$ cat src/rtl/i2c_transaction_sequencer_if.sv
// Request/bus bundle between a transaction client and the I2C transaction sequencer.
// i_req is a one-cycle pulse taken only while o_busy=0 and the sequencer is idle;
// o_done pulses once per accepted request, and o_busy covers START through STOP.
interface i2c_transaction_sequencer_if;
    logic        i_req;
    logic        i_rw;
    logic [6:0]  i_addr;
    logic [2:0]  i_len;
    logic [31:0] i_wdata;
    logic        i_t_HD_STA_done;
    logic        i_t_HD_DAT_done;
    logic        i_t_Catch_ACK_done;
    logic        i_t_HIGH_done;
    logic        i_sda_in;
    logic [4:0]  o_cmd_state;
    logic        o_sda_oe;
    logic        o_busy;
    logic        o_done;
    logic        o_nack;
    logic [31:0] o_rdata;

    modport master (
        input  i_req, i_rw, i_addr, i_len, i_wdata,
        input  i_t_HD_STA_done, i_t_HD_DAT_done, i_t_Catch_ACK_done, i_t_HIGH_done, i_sda_in,
        output o_cmd_state, o_sda_oe, o_busy, o_done, o_nack, o_rdata
    );

    modport slave (
        output i_req, i_rw, i_addr, i_len, i_wdata,
        output i_t_HD_STA_done, i_t_HD_DAT_done, i_t_Catch_ACK_done, i_t_HIGH_done, i_sda_in,
        input  o_cmd_state, o_sda_oe, o_busy, o_done, o_nack, o_rdata
    );
endinterface

$ cat src/rtl/i2c_transaction_sequencer.sv
// I2C master transaction sequencer: START, address byte, 1-4 payload bytes with ACK/NACK, STOP.
// Bit timing comes from an external timing block through one-cycle strobes.
module i2c_transaction_sequencer #(
    parameter logic [3:0] CMD_IDLE          = 4'b0000,
    parameter logic [3:0] CMD_START         = 4'b0001,
    parameter logic [3:0] CMD_DATA_TRANSFER = 4'b0010,
    parameter logic [3:0] CMD_CATCH_ACK     = 4'b0011,
    parameter logic [3:0] CMD_STOP          = 4'b0101
) (
    input  logic                               i_clk,
    input  logic                               i_rst_n,
    i2c_transaction_sequencer_if.master        bus,
    output logic [2:0]                         o_dbg_state
);

    typedef enum logic [2:0] {
        S_IDLE, S_START, S_DATA, S_ACK, S_STOP, S_DONE
    } state_e;

    state_e      state_q, state_d;
    logic        rw_q, rw_d;
    logic [6:0]  addr_q, addr_d;
    logic [2:0]  len_q, len_d;
    logic [31:0] wdata_q, wdata_d;
    logic [7:0]  shift_q, shift_d;
    logic [2:0]  bit_cnt_q, bit_cnt_d;
    logic [1:0]  byte_idx_q, byte_idx_d;
    logic        addr_phase_q, addr_phase_d;
    logic        sda_oe_q, sda_oe_d;
    logic        nack_q, nack_d;
    logic [31:0] rdata_q, rdata_d;

    logic [2:0]  len_clamped;
    logic        rx_byte;
    logic        last_byte;
    logic [3:0]  cmd;

    assign len_clamped = (bus.i_len == 3'd0) ? 3'd1 :
                         (bus.i_len > 3'd4)  ? 3'd4 : bus.i_len;
    // Only payload bytes of a read are received; the address byte is always driven.
    assign rx_byte   = rw_q & ~addr_phase_q;
    assign last_byte = ({1'b0, byte_idx_q} == (len_q - 3'd1));

    always_ff @(posedge i_clk or negedge i_rst_n) begin
        if (!i_rst_n) begin
            state_q      <= S_IDLE;
            rw_q         <= 1'b0;
            addr_q       <= '0;
            len_q        <= '0;
            wdata_q      <= '0;
            shift_q      <= '0;
            bit_cnt_q    <= '0;
            byte_idx_q   <= '0;
            addr_phase_q <= 1'b0;
            sda_oe_q     <= 1'b0;
            nack_q       <= 1'b0;
            rdata_q      <= '0;
        end else begin
            state_q      <= state_d;
            rw_q         <= rw_d;
            addr_q       <= addr_d;
            len_q        <= len_d;
            wdata_q      <= wdata_d;
            shift_q      <= shift_d;
            bit_cnt_q    <= bit_cnt_d;
            byte_idx_q   <= byte_idx_d;
            addr_phase_q <= addr_phase_d;
            sda_oe_q     <= sda_oe_d;
            nack_q       <= nack_d;
            rdata_q      <= rdata_d;
        end
    end

    always_comb begin
        state_d      = state_q;
        rw_d         = rw_q;
        addr_d       = addr_q;
        len_d        = len_q;
        wdata_d      = wdata_q;
        shift_d      = shift_q;
        bit_cnt_d    = bit_cnt_q;
        byte_idx_d   = byte_idx_q;
        addr_phase_d = addr_phase_q;
        sda_oe_d     = sda_oe_q;
        nack_d       = nack_q;
        rdata_d      = rdata_q;
        case (state_q)
            S_IDLE: begin
                if (bus.i_req) begin
                    rw_d         = bus.i_rw;
                    addr_d       = bus.i_addr;
                    len_d        = len_clamped;
                    wdata_d      = bus.i_wdata;
                    rdata_d      = '0;
                    nack_d       = 1'b0;
                    bit_cnt_d    = '0;
                    byte_idx_d   = '0;
                    addr_phase_d = 1'b1;
                    sda_oe_d     = 1'b1;
                    state_d      = S_START;
                end
            end
            S_START: begin
                if (bus.i_t_HD_STA_done) begin
                    shift_d   = {addr_q, rw_q};
                    bit_cnt_d = '0;
                    state_d   = S_DATA;
                end
            end
            S_DATA: begin
                if (rx_byte) begin
                    if (bus.i_t_Catch_ACK_done) shift_d = {shift_q[6:0], bus.i_sda_in};
                end else if (bus.i_t_HD_DAT_done) begin
                    sda_oe_d = ~shift_q[3'd7 - bit_cnt_q];
                end
                // shift_d already holds a coincident sample, so the stored byte includes it.
                if (bus.i_t_HIGH_done) begin
                    if (bit_cnt_q == 3'd7) begin
                        bit_cnt_d = '0;
                        sda_oe_d  = 1'b0;
                        state_d   = S_ACK;
                        if (rx_byte) rdata_d[{byte_idx_q, 3'b000} +: 8] = shift_d;
                    end else begin
                        bit_cnt_d = bit_cnt_q + 3'd1;
                    end
                end
            end
            S_ACK: begin
                if (!rx_byte) begin
                    if (bus.i_t_Catch_ACK_done && bus.i_sda_in) nack_d = 1'b1;
                end else if (bus.i_t_HD_DAT_done) begin
                    sda_oe_d = ~last_byte;
                end
                if (bus.i_t_HIGH_done) begin
                    if (nack_d || (!addr_phase_q && last_byte)) begin
                        sda_oe_d = 1'b1;
                        state_d  = S_STOP;
                    end else begin
                        byte_idx_d   = addr_phase_q ? 2'd0 : byte_idx_q + 2'd1;
                        addr_phase_d = 1'b0;
                        bit_cnt_d    = '0;
                        shift_d      = rw_q ? 8'h00 : wdata_q[{byte_idx_d, 3'b000} +: 8];
                        if (rw_q) sda_oe_d = 1'b0;
                        state_d      = S_DATA;
                    end
                end
            end
            S_STOP: begin
                if (bus.i_t_HIGH_done) begin
                    sda_oe_d = 1'b0;
                    state_d  = S_DONE;
                end
            end
            S_DONE:  state_d = S_IDLE;
            default: state_d = S_IDLE;
        endcase
    end

    always_comb begin
        cmd        = CMD_IDLE;
        bus.o_busy = 1'b0;
        bus.o_done = 1'b0;
        case (state_q)
            S_START: begin cmd = CMD_START;         bus.o_busy = 1'b1; end
            S_DATA:  begin cmd = CMD_DATA_TRANSFER; bus.o_busy = 1'b1; end
            S_ACK:   begin cmd = CMD_CATCH_ACK;     bus.o_busy = 1'b1; end
            S_STOP:  begin cmd = CMD_STOP;          bus.o_busy = 1'b1; end
            S_DONE:  bus.o_done = 1'b1;
            default: cmd = CMD_IDLE;
        endcase
        bus.o_cmd_state = {1'b0, cmd};
    end

    assign bus.o_sda_oe = sda_oe_q;
    assign bus.o_nack   = nack_q;
    assign bus.o_rdata  = rdata_q;
    assign o_dbg_state  = state_q;

endmodule

$ cat src/flat_wrapper.sv
// flat-port wrapper written by rule: the top's interface ports become plain ports
module i2c_transaction_sequencer_flat 
#(
    parameter logic [3:0] CMD_IDLE          = 4'b0000,
    parameter logic [3:0] CMD_START         = 4'b0001,
    parameter logic [3:0] CMD_DATA_TRANSFER = 4'b0010,
    parameter logic [3:0] CMD_CATCH_ACK     = 4'b0011,
    parameter logic [3:0] CMD_STOP          = 4'b0101
)
  (i_clk, i_rst_n, o_dbg_state, bus_i_req, bus_i_rw, bus_i_addr, bus_i_len, bus_i_wdata, bus_i_t_HD_STA_done, bus_i_t_HD_DAT_done, bus_i_t_Catch_ACK_done, bus_i_t_HIGH_done, bus_i_sda_in, bus_o_cmd_state, bus_o_sda_oe, bus_o_busy, bus_o_done, bus_o_nack, bus_o_rdata);
  i2c_transaction_sequencer_if bus_i ();
  input  logic i_clk;
  input  logic i_rst_n;
  output logic [2:0] o_dbg_state;
  input wire logic [$bits(bus_i.i_req)-1:0] bus_i_req;
  input wire logic [$bits(bus_i.i_rw)-1:0] bus_i_rw;
  input wire logic [$bits(bus_i.i_addr)-1:0] bus_i_addr;
  input wire logic [$bits(bus_i.i_len)-1:0] bus_i_len;
  input wire logic [$bits(bus_i.i_wdata)-1:0] bus_i_wdata;
  input wire logic [$bits(bus_i.i_t_HD_STA_done)-1:0] bus_i_t_HD_STA_done;
  input wire logic [$bits(bus_i.i_t_HD_DAT_done)-1:0] bus_i_t_HD_DAT_done;
  input wire logic [$bits(bus_i.i_t_Catch_ACK_done)-1:0] bus_i_t_Catch_ACK_done;
  input wire logic [$bits(bus_i.i_t_HIGH_done)-1:0] bus_i_t_HIGH_done;
  input wire logic [$bits(bus_i.i_sda_in)-1:0] bus_i_sda_in;
  output wire logic [$bits(bus_i.o_cmd_state)-1:0] bus_o_cmd_state;
  output wire logic [$bits(bus_i.o_sda_oe)-1:0] bus_o_sda_oe;
  output wire logic [$bits(bus_i.o_busy)-1:0] bus_o_busy;
  output wire logic [$bits(bus_i.o_done)-1:0] bus_o_done;
  output wire logic [$bits(bus_i.o_nack)-1:0] bus_o_nack;
  output wire logic [$bits(bus_i.o_rdata)-1:0] bus_o_rdata;
  assign bus_i.i_req = bus_i_req;
  assign bus_i.i_rw = bus_i_rw;
  assign bus_i.i_addr = bus_i_addr;
  assign bus_i.i_len = bus_i_len;
  assign bus_i.i_wdata = bus_i_wdata;
  assign bus_i.i_t_HD_STA_done = bus_i_t_HD_STA_done;
  assign bus_i.i_t_HD_DAT_done = bus_i_t_HD_DAT_done;
  assign bus_i.i_t_Catch_ACK_done = bus_i_t_Catch_ACK_done;
  assign bus_i.i_t_HIGH_done = bus_i_t_HIGH_done;
  assign bus_i.i_sda_in = bus_i_sda_in;
  assign bus_o_cmd_state = bus_i.o_cmd_state;
  assign bus_o_sda_oe = bus_i.o_sda_oe;
  assign bus_o_busy = bus_i.o_busy;
  assign bus_o_done = bus_i.o_done;
  assign bus_o_nack = bus_i.o_nack;
  assign bus_o_rdata = bus_i.o_rdata;
  i2c_transaction_sequencer #(.CMD_IDLE(CMD_IDLE), .CMD_START(CMD_START), .CMD_DATA_TRANSFER(CMD_DATA_TRANSFER), .CMD_CATCH_ACK(CMD_CATCH_ACK), .CMD_STOP(CMD_STOP)) u_core (.i_clk(i_clk), .i_rst_n(i_rst_n), .bus(bus_i), .o_dbg_state(o_dbg_state));
endmodule
$ cat config.mk
export PLATFORM = asap7
export DESIGN_NAME = i2c_transaction_sequencer_flat
export DESIGN_NICKNAME = d
export VERILOG_FILES = /design/src/rtl/i2c_transaction_sequencer_if.sv /design/src/rtl/i2c_transaction_sequencer.sv /design/src/flat_wrapper.sv
export SDC_FILE = /design/constraint.sdc
export NUM_CORES = 1
export LEC_CHECK = 0
export BUFFER_PORTS_ARGS = -buffer_cell BUFx2_ASAP7_75t_R
export CAP_MARGIN = 20
export CORE_MARGIN = 1.2
export CORE_UTILIZATION = 45
export CORNER = TC
export DETAILED_ROUTE_END_ITERATION = 8
export PLACE_DENSITY = 0.79
export SLEW_MARGIN = 40
export SYNTH_ARGS = -nofsm -noshare
export SYNTH_HDL_FRONTEND = slang
export SYNTH_SLANG_ARGS = --single-unit
$ cat constraint.sdc
# times in ps, capacitances in fF
create_clock -name i_clk -period 290 [get_ports i_clk]
set_input_delay 58 -clock i_clk [delete_from_list [all_inputs] [get_ports i_clk]]
set_output_delay 58 -clock i_clk [all_outputs]
set_load 2 [all_outputs]
# Word-level counts from Yosys, hierarchy flattened
# Cells that the tools add are included.
[classes]
addsub = 5
magnitude_cmp = 2
eq_ne = 15
shift = 3
mux = 61
n_bitwise = 4
n_reduce_logical = 20
[op_table]
columns = ["op", "n"]
rows = [
  ["$mux W32", 4],
  ["$pmux W32 S2", 1],
  ["$mux W8", 7],
  ["$mux W3", 15],
  ["$bwmux W32", 1],
  ["$shift A8 B7 Y32 const A", 1],
  ["$shiftx A32 B6 Y8", 1],
  ["$shiftx A8 B7 Y32", 1],
  ["$pmux W3 S4", 2],
  ["$pmux W8 S3", 1],
  ["$mux W1", 20],
  ["$pmux W3 S5", 1],
  ["$ne A2 B2 Y1 const B", 6],
  ["$reduce_and A6 Y1", 2],
  ["$eq A3 B3 Y1 const B", 3],
  ["$mux W2", 4],
  ["$reduce_and A4 Y1", 2],
  ["$reduce_bool A4 Y1", 2],
  ["$neg A5 Y7", 1],
  ["$eq A3 B2 Y1 const B", 2],
  ["$logic_not A3 Y1", 2],
  ["$reduce_and A5 Y1", 1],
  ["$lt A3 B4 Y1 const B", 1],
  ["$ne A2 B1 Y1 const B", 2],
  ["other kinds (21)", 27],
]
[totals]
ff_bits = 94
out_inout_bits = 44
elab_cells = 122

# Logic depth before layout (Yosys ltp)
# Gate-level depths: netlist of the first run.
[depth]
depth_word = 10
ltp_mapped = 8

# Worst setup path after synthesis of the first run
# Ideal clock, no wire load.
[synth_path]
path_kind = "reg-to-reg"
startpoint = "reg u_core.state_q[1] (netlist: u_core.o_dbg_state[1])"
endpoint = "reg u_core.rdata_q[24] (netlist: u_core.bus.o_rdata[24])"
arrival_ps = 257.1
slack_ps = 4.6
stages_incl_launch_ff = 7
path_buffers = 1
synth_period_minus_slack_ps = 285.4
cell_sequence = "DFFASRHQNx1 BUFx6f OR3x1 AO21x1 OR3x2 OR2x6 OAI22x1"
[synth_via]
elab_chain_cells = 3
elab_cells_between_ends = 9
[synth_lines]
columns = ["item", "line", "text"]
rows = [
  ["from (decl)", "i2c_transaction_sequencer.sv:20", "state_e state_q, state_d;"],
  ["from (signal assigned)", "i2c_transaction_sequencer.sv:59", "state_q <= state_d;"],
  ["$eq A3 B2 Y1 or $logic_not A3 Y1 (tied branches)", "i2c_transaction_sequencer.sv:87", "case (state_q)"],
  ["$ne A2 B1 Y1 (no line) (tied with other cells)", "--", ""],
  ["$reduce_and A5 Y1 (no line)", "--", ""],
  ["to (signal assigned)", "i2c_transaction_sequencer.sv:70", "rdata_q <= rdata_d;"],
  ["to (decl)", "i2c_transaction_sequencer.sv:31", "logic [31:0] rdata_q, rdata_d;"],
]
# Parallel ways exist; a longest one is shown, timed or not.
# A chain may end at the register's enable or synchronous reset.

# Final worst setup path of the first run
[layout_path]
startpoint = "reg u_core.state_q[2] (netlist: u_core.o_dbg_state[2])"
endpoint = "out bus_o_busy"
[layout_via]
elab_chain_cells = 3
elab_cells_between_ends = 6
[layout_lines]
columns = ["item", "line", "text"]
rows = [
  ["$eq A3 B1 Y1 (tied with other cells)", "i2c_transaction_sequencer.sv:163", "case (state_q)"],
  ["$reduce_or A4 Y1 (no line) *", "--", ""],
  ["$mux W1 *", "i2c_transaction_sequencer.sv:163", ""],
  ["to (decl)", "flat_wrapper.sv:27", "output wire logic [$bits(bus_i.o_busy)-1:0] bus_o_busy;"],
]
# Mark *: on every way between the ends. The rest lies on a longest branch, timed or not.

==> flow_summary.toml, run 1 <==
[logic_synthesis]
synth-main-ff-cell = "DFFASRHQNx1"
synth_compound_area_share_pct = 24.8
synth_area_um2 = 76.4
synth_area_per_cell_um2 = 0.146
syn_inst = 524
synth_seq_area_share_pct = 46.7
ys_types = 39
synth_warnings = 1
yosys.area.top_type = "DFFASRHQNx1"
async_reset_ff_share_pct = 100
ys_seq_elements = 94
synthAdderAreaFrac_pct = 0
synth_top_cell_area_share_pct = 46.7
synth_comb_area_leader = "compound AO/OA/AOI/OAI gates"
synthSimpleGateAreaFrac_pct = 20.4
yosys-top-cells-area = "DFFASRHQNx1 (47%), AO21x1 (8.7%), OAI22x1 (6.1%)"
synth-xor-area-share_pct = 0.420
netlist_top_cells_count = "DFFASRHQNx1 (94), AO21x1 (76), INVx1 (53)"
synth_most_common_cell = "DFFASRHQNx1"

[critical_path]
crit_type = "flip-flop to output port"
worst_setup_path_end_kind = "output port"
crit_start = "u_core.o_dbg_state[2]"
r2r-end = "u_core.bus.o_rdata[27]"
cp.arrival_ps = 240
cp_max_fo = 10
reg2reg_setup_slack_ps = -7
cp.required_ps = 232
r2r-start = "u_core.o_dbg_state[1]"
worstSetupEndpoint = "bus_o_busy"
reg2regPathDepth = 7
cp-start-kind = "flip-flop"

[cells_and_area]
final_nets = 797
final_layout_size_suffix_gt1_share_pct = 35.4
diodes = 0
area_growth_syn_to_layout_pct = 26.4
final_area_um2 = 96.5

[power_and_ir_drop]
power.switching_mw = 0.946
p_sw_share_pct = 40.4
seqPwrFrac_pct = 33.4
power_density_nw_per_um2 = 24300
p_int_mw = 1.40
clkPwrFrac_pct = 10.0
ir_worst_vdd_mv = 5.28
comb_power_share_pct = 56.6
power_mw = 2.34
leakagePower_nw = 73.1

[sta]
fin_worst_hold_slack_ps = 6.10
worstMarginPinSlew_ps = 85.5
rsz0062_at_grt = "yes"
setup_tns_ps = -169
fmax_mhz = 3360
layout_min_cycle_time_ps = 298
setup_ws_ps = -8.04
maxSlewViolCount = 0
hold_viol = 0
post-route-period-util_pct = 103
timing.slew.headroom_pct = 73.3
finalSetupViolCount = 35
finClkSkew_ps = 4.90

[detailed_routing]
wl_per_cell_um = 2.08
wl_um = 1760
drt-initial-drc-count = 198
vias = 5759
dr.pass1.iters = 4
drtAntennaViolNets = 0
routed_via_density = 6.82
drc = 0

[cts]
htreeDepth = 3
cts_num_sinks = 94
path_clk_slew_ps = 30
clock_latency_ps = 67
clock_path_buffers = 2
cts_tree = "built"
clockRootBuffer = "BUFx4"
cts_made_buffers = 9

[min_path]
hold_path.class = "primary input to flip-flop"
hold_start = "bus_i_wdata[10]"
holdPathStages = 2

[grt]
gr-usage-all-layers_pct = 8.76
grt_max_degree = 95
overflow = 0
grt_pass1_wl_um = 2760
grt_pass1_vias = 5367

[outcome]
violations = "negative setup slack"
status = "finished, violations left"

[placed_design]
dp_hpwl_um = 1290
place_area_um2 = 90.7
globalplace.congestion = 0.587
port_buffers = 92
dp_slack_ps = 0.662

[floorplanning]
die_x_um = 15.4
ios = 95
dieArea_um2 = 238
floorplan.rows = 47
coreArea_um2 = 164
die_y_um = 15.4
floorplan.initialDensity_pct = 46.4

[job]
cap_viol_max_count = 0
==> flip-flops by register name (all words and copies together), names as in the netlist <==
| register | count |
|---|---|
| u_core.o_dbg_state | 3 |
| u_core.bus.o_nack | 1 |
| u_core.bus.o_rdata | 32 |
| u_core.len_q | 3 |
| u_core.byte_idx_q | 2 |
| u_core.shift_q | 8 |
| u_core.addr_phase_q | 1 |
| u_core.bit_cnt_q | 3 |
| u_core.rw_q | 1 |
| u_core.bus.o_sda_oe | 1 |
| u_core.wdata_q | 32 |
| u_core.addr_q | 7 |
==> final cells by class <==
| cell class | count | area, um^2 |
|---|---|---|
| Timing Repair Buffer | 150 | 13.9 |
| Sequential cell | 94 | 35.6 |
| Tap cell | 94 | 2.74 |
| Tie cell | 96 | 4.20 |
| Clock inverter | 4 | 0.671 |
| Inverter | 58 | 2.70 |
| Multi-Input combinational cell | 337 | 35.3 |
| Clock buffer | 12 | 1.37 |
| Fill cell | 832 | 67.9 |
==> cell families (layout without fill, tap and decap cells) <==
kind of cell,Yosys count,after routing
flip-flops,94,94
AO/OA/AOI/OAI,175,175
other,2,96
buffers and inverters,91,224
XOR/XNOR,2,2
AND/OR/NAND/NOR,160,160
==> power groups by stage <==
stage / combinational, mW / clock [mW] / sequential, mW
floorplan: 0.967 / 0 / 0.766
global placement: 1.20 / 0 / 0.795
detailed placement: 1.21 / 0 / 0.798
CTS: 1.28 / 0.237 / 0.784
global route: 1.38 / 0.250 / 0.793
finish: 1.33 / 0.235 / 0.782
==> worst min path at each step <==
stage / to / slack (ps)
2_1_floorplan: u_core.addr_phase_q / 37
3_3_place_gp: u_core.bus.o_rdata[28] / 57
3_5_place_dp: u_core.bus.o_rdata[15] / 58
4_1_cts: u_core.wdata_q[10] / 5
6_report: u_core.wdata_q[10] / 6
5_1_grt: u_core.wdata_q[30] / 2
==> per-layer routing <==
metal	routed length (um)	global-route usage, %
M2	615	19.3
M3	887	18.1
M4	180	2.50
M5	72	2.64
M6	0	0
M7	0	0
==> worst max-delay path, cell delays in order (launching register included) <==
cell,delay [ps]
DFFASRHQNx1,73
BUFx6f,32
AND2x4,24
OR2x2,22
BUFx3,19
==> per-stage QoR <==
stage               util (%)  std cells
floorplan                  -        618
finish                  58.7        845
global placement        55.2        807
CTS                     57.4        835
detailed placement      55.2        807
global route            58.7        845
==> repair_timing <==
action                                  CTS  global route
hold endpoints to repair                  0            10
hold buffers                              0             1
pin swaps                                11            14
endpoints found under the setup margin    8            83
setup buffers                            11             5
gates resized for setup                  16             6
gates cloned                              1             2
==> cells in the final DEF, fill, tap and decap left out, types with 4 or more instances in the layout <==
cell type / synthesis / final
DFFASRHQNx1: 94 / 94
TIEHIx1: 1 / 94
BUFx2: 17 / 91
AO21x1: 76 / 76
INVx1: 53 / 53
BUFx3: 9 / 42
NOR2x1: 44 / 41
OAI22x1: 32 / 32
AND2x2: 32 / 30
OA21x2: 24 / 24
OR3x1: 18 / 18
AND3x1: 18 / 17
NAND2x1: 15 / 13
BUFx6f: 5 / 13
OA211x2: 12 / 12
AOI21x1: 11 / 11
AO32x1: 10 / 10
OR2x6: 9 / 9
BUFx4: 0 / 9
OAI21x1: 7 / 7
NAND2x2: 4 / 6
OR4x1: 6 / 6
AND4x1: 5 / 5
INVx4: 1 / 4
NOR2x2: 1 / 4
Power figures use the tool's default switching activity.
==> run 2, diff against run 1 <==
Settings changed: REMOVE_ABC_BUFFERS from default to 1.
==> flow_summary.toml, run 2 (synthesis results as in run 1) <==
[outcome]
status = "finished, violations left"
violations = "negative setup slack"

[floorplanning]
die_x_um = 15.4
floorplan.initialDensity_pct = 46.4
coreArea_um2 = 164
ios = 95
floorplan.rows = 47
die_y_um = 15.4
dieArea_um2 = 238

[grt]
grt_pass1_vias = 5497
grt_max_degree = 34
grt_pass1_wl_um = 2700
gr-usage-all-layers_pct = 8.52
overflow = 0

[critical_path]
cp_max_fo = 8
cp_top_family = "simple AND/OR/NAND/NOR gates"
cp.arrival_ps = 346
cp_num_buf_inv = 2
cp.required_ps = 336
crit_chain = "BUFx3 -> BUFx6f -> OR3x1 -> AO21x1 -> OR3x2 -> OR2x6 -> OAI22x1"
cpPeakStageDelay_ps = 70
slowest_stage = "DFFASRHQNx1"
crit_type = "flip-flop to flip-flop"
worst_setup_path_end_kind = "flip-flop"
cp-start-kind = "flip-flop"

[cts]
htreeDepth = 3
cts_made_buffers = 9
clock_latency_ps = 65
clockRootBuffer = "BUFx4"
path_clk_slew_ps = 24
cts_num_sinks = 94
cts_tree = "built"
clock_path_buffers = 2

[detailed_routing]
drt-initial-drc-count = 210
drtAntennaViolNets = 0
vias = 5826
routed_via_density = 6.94
dr.pass1.iters = 4
wl_per_cell_um = 2.04
wl_um = 1710
drc = 0

[job]
cap_viol_max_count = 0

[sta]
finalSetupViolCount = 41
hold_viol = 0
fin_worst_hold_slack_ps = 1.65
fmax_mhz = 3330
layout_min_cycle_time_ps = 300
setup_ws_ps = -10.1
finClkSkew_ps = 4.73
maxSlewViolCount = 0
timing.slew.headroom_pct = 64.2
worstMarginPinSlew_ps = 114
post-route-period-util_pct = 103
rsz0062_at_grt = "yes"
setup_tns_ps = -270

[cells_and_area]
most-common-layout-cells = "DFFASRHQNx1 (94), TIEHIx1 (94), BUFx2 (87), AO21x1 (76), INVx1 (52)"
diodes = 0
final_area_um2 = 94.7
area_growth_syn_to_layout_pct = 23.9
final_nets = 795
final_layout_size_suffix_gt1_share_pct = 34.9

[min_path]
hold_path.class = "primary input to asynchronous set/reset pin"

[placed_design]
place_area_um2 = 90.4
dp_slack_ps = -5.66
globalplace.congestion = 0.590
port_buffers = 92
dp_hpwl_um = 1300

[power_and_ir_drop]
leakagePower_nw = 70.3
ir_worst_vdd_mv = 4.88
power_density_nw_per_um2 = 24100
## run 2: worst paths after layout
| check | startpoint | to | slack (ps) | depth (start not counted) |
|---|---|---|---|---|
| worst min-delay path | i_rst_n | u_core.o_dbg_state[1] | 2 | 1 |
| max in group asynchronous | i_rst_n | u_core.bus.o_rdata[9] | 195 | 2 |
| worst max-delay path | u_core.o_dbg_state[1] | u_core.bus.o_rdata[28] | -10 | 7 |
| worst min register to register | u_core.bus.o_rdata[28] | u_core.bus.o_rdata[28] | 57 | 1 |
| worst max register to register | u_core.o_dbg_state[1] | u_core.bus.o_rdata[28] | -10 | 7 |
| min in group i_clk | bus_i_wdata[23] | u_core.wdata_q[23] | 8 | 2 |
## run 2: final cells by class
cell class                 instances  area (um^2)
tie                               96         4.20
multi-input combinational        338         35.5
inverter                          58         2.71
clock buffer                      10         1.12
fill                             814         69.8
sequential                        94         35.6
timing repair buffer             147         12.5
tap                               94         2.74
clock inverter                     3        0.262
## run 2: timing repair
action | in CTS | in global routing
hold buffers | 0 | 0
pin swaps | 14 | 13
setup buffers | 14 | 5
gates cloned | 1 | 1
gates resized for setup | 10 | 13
endpoints found under the setup margin | 9 | 49
## run 2: per-layer routing
layer  wire (um)  GRT usage, %  vias to the layer above
M1             -             -                     2138
M2           605          18.6                     3178
M3           856          17.7                      444
M4           183          2.37                       66
M5            65          2.82                        0
M6             0             0                        0
M7             0             0                        -
## run 2: per-stage QoR
step	total power [mW]	utilization [%]	std cells
final	2.28	57.6	840
after global routing	2.36	57.6	840
after CTS	2.23	56.8	834
after detailed placement	1.98	55.0	807
after global placement	1.97	55.0	807
after floorplan	1.68	-	585
## run 2: worst register-to-register path: stages, from the launching register on
cell	delay, ps
DFFASRHQNx1	70
BUFx3	30
BUFx6f	18
OR3x1	28
AO21x1	26
OR3x2	54
OR2x6	40
OAI22x1	16
## run 2: report_power, final
group	internal (mW)	switching, mW
combinational	0.651	0.647
clock	0.0759	0.124
sequential	0.626	0.155
==> run 3, diff against run 2 <==
Settings changed: SKIP_LAST_GASP from default to 1.
==> flow_summary.toml, run 3 (synthesis results as in run 1) <==
[cts]
path_clk_slew_ps = 24
cts_tree = "built"
clock_latency_ps = 65
clock_path_buffers = 2
cts_made_buffers = 9
htreeDepth = 3
clockRootBuffer = "BUFx4"
cts_num_sinks = 94
cts_hold_buf = 0

[power_and_ir_drop]
ir_worst_vdd_mv = 5.02
leakagePower_nw = 69.7
power_density_nw_per_um2 = 24100
power_mw = 2.27

[critical_path]
cpPeakStageDelay_ps = 70
cp_top_family = "simple AND/OR/NAND/NOR gates"
crit_type = "flip-flop to flip-flop"
crit_chain = "BUFx3 -> BUFx6f -> OR3x1 -> AO21x1 -> OR3x2 -> OR2x6 -> OAI22x1"
worst_setup_path_end_kind = "flip-flop"
cp-start-kind = "flip-flop"
cp.required_ps = 336
cp_num_buf_inv = 2
cp_max_fo = 8
slowest_stage = "DFFASRHQNx1"
reg2reg_setup_slack_ps = -10
cp.arrival_ps = 346

[sta]
worstMarginPinSlew_ps = 117
setup_ws_ps = -10.5
layout_min_cycle_time_ps = 300
post-route-period-util_pct = 104
finClkSkew_ps = 4.52
maxSlewViolCount = 0
timing.slew.headroom_pct = 63.4
fmax_mhz = 3330
setup_tns_ps = -269
rsz0062_at_grt = "yes"
hold_viol = 0
finalSetupViolCount = 41

[grt]
grt_pass1_vias = 5490
grt_max_degree = 34
grt_pass1_wl_um = 2690
overflow = 0
gr-usage-all-layers_pct = 8.51

[placed_design]
port_buffers = 92
place_area_um2 = 90.4
globalplace.congestion = 0.590
dp_hpwl_um = 1300
dp_slack_ps = -5.66

[detailed_routing]
wl_per_cell_um = 2.03
drtAntennaViolNets = 0
routed_via_density = 6.92
drc = 0
wl_um = 1700
vias = 5809
drt-initial-drc-count = 193
dr.pass1.iters = 3

[floorplanning]
floorplan.initialDensity_pct = 46.4
floorplan.rows = 47
coreArea_um2 = 164
ios = 95
dieArea_um2 = 238
die_x_um = 15.4
die_y_um = 15.4

[outcome]
status = "finished, violations left"
violations = "negative setup slack"

[cells_and_area]
diodes = 0
final_area_um2 = 94.4
final_core_util_pct = 57.4
final_nets = 794
final_layout_size_suffix_gt1_share_pct = 34.8
area_growth_syn_to_layout_pct = 23.6
most-common-layout-cells = "DFFASRHQNx1 (94), TIEHIx1 (94), BUFx2 (89), AO21x1 (76), INVx1 (52)"

[job]
cap_viol_max_count = 0

[min_path]
hold_path.class = "primary input to asynchronous set/reset pin"
==> run 3: power by group <==
| part | switching [mW] | internal [mW] |
|---|---|---|
| Sequential | 0.155 | 0.626 |
| Clock | 0.124 | 0.0759 |
| Combinational | 0.646 | 0.646 |
==> run 3: what timing repair did <==
item	CTS	global route
resized for setup	9	8
pin swaps	14	11
cloned	1	1
endpoints found under the setup margin	9	49
setup buffers	14	4
==> run 3: metrics by stage <==
step | hold WS (ps) | instances
6_report | 2.06 | 839
5_1_grt | -0.125 | 839
4_1_cts | 2.47 | 834
3_5_place_dp | 57.4 | 807
3_3_place_gp | 57.1 | 807
2_1_floorplan | 36.8 | 585
==> run 3: final timing paths <==
check / start / endpoint / cells after the start
max in group asynchronous: i_rst_n / u_core.bus.o_rdata[9] / 2
min in group i_clk: bus_i_wdata[23] / u_core.wdata_q[23] / 2
setup / recovery: u_core.o_dbg_state[1] / u_core.bus.o_rdata[28] / 7
hold reg to reg: u_core.bus.o_rdata[25] / u_core.bus.o_rdata[25] / 1
setup reg to reg: u_core.o_dbg_state[1] / u_core.bus.o_rdata[28] / 7
hold / removal: i_rst_n / u_core.o_dbg_state[0] / 1
==> run 3: area by class of cell <==
class | count | area, um^2
tap | 94 | 2.74
multi-input combinational | 338 | 35.5
fill | 813 | 70.0
timing repair buffer | 146 | 12.3
inverter | 58 | 2.68
sequential | 94 | 35.6
clock buffer | 10 | 1.12
tie | 96 | 4.20
clock inverter | 3 | 0.262
==> run 3: routing by layer <==
metal / wire, um / track usage [%]
M2: 601 / 18.6
M3: 860 / 17.6
M4: 178 / 2.37
M5: 60 / 2.87
M6: 0 / 0
M7: 0 / 0
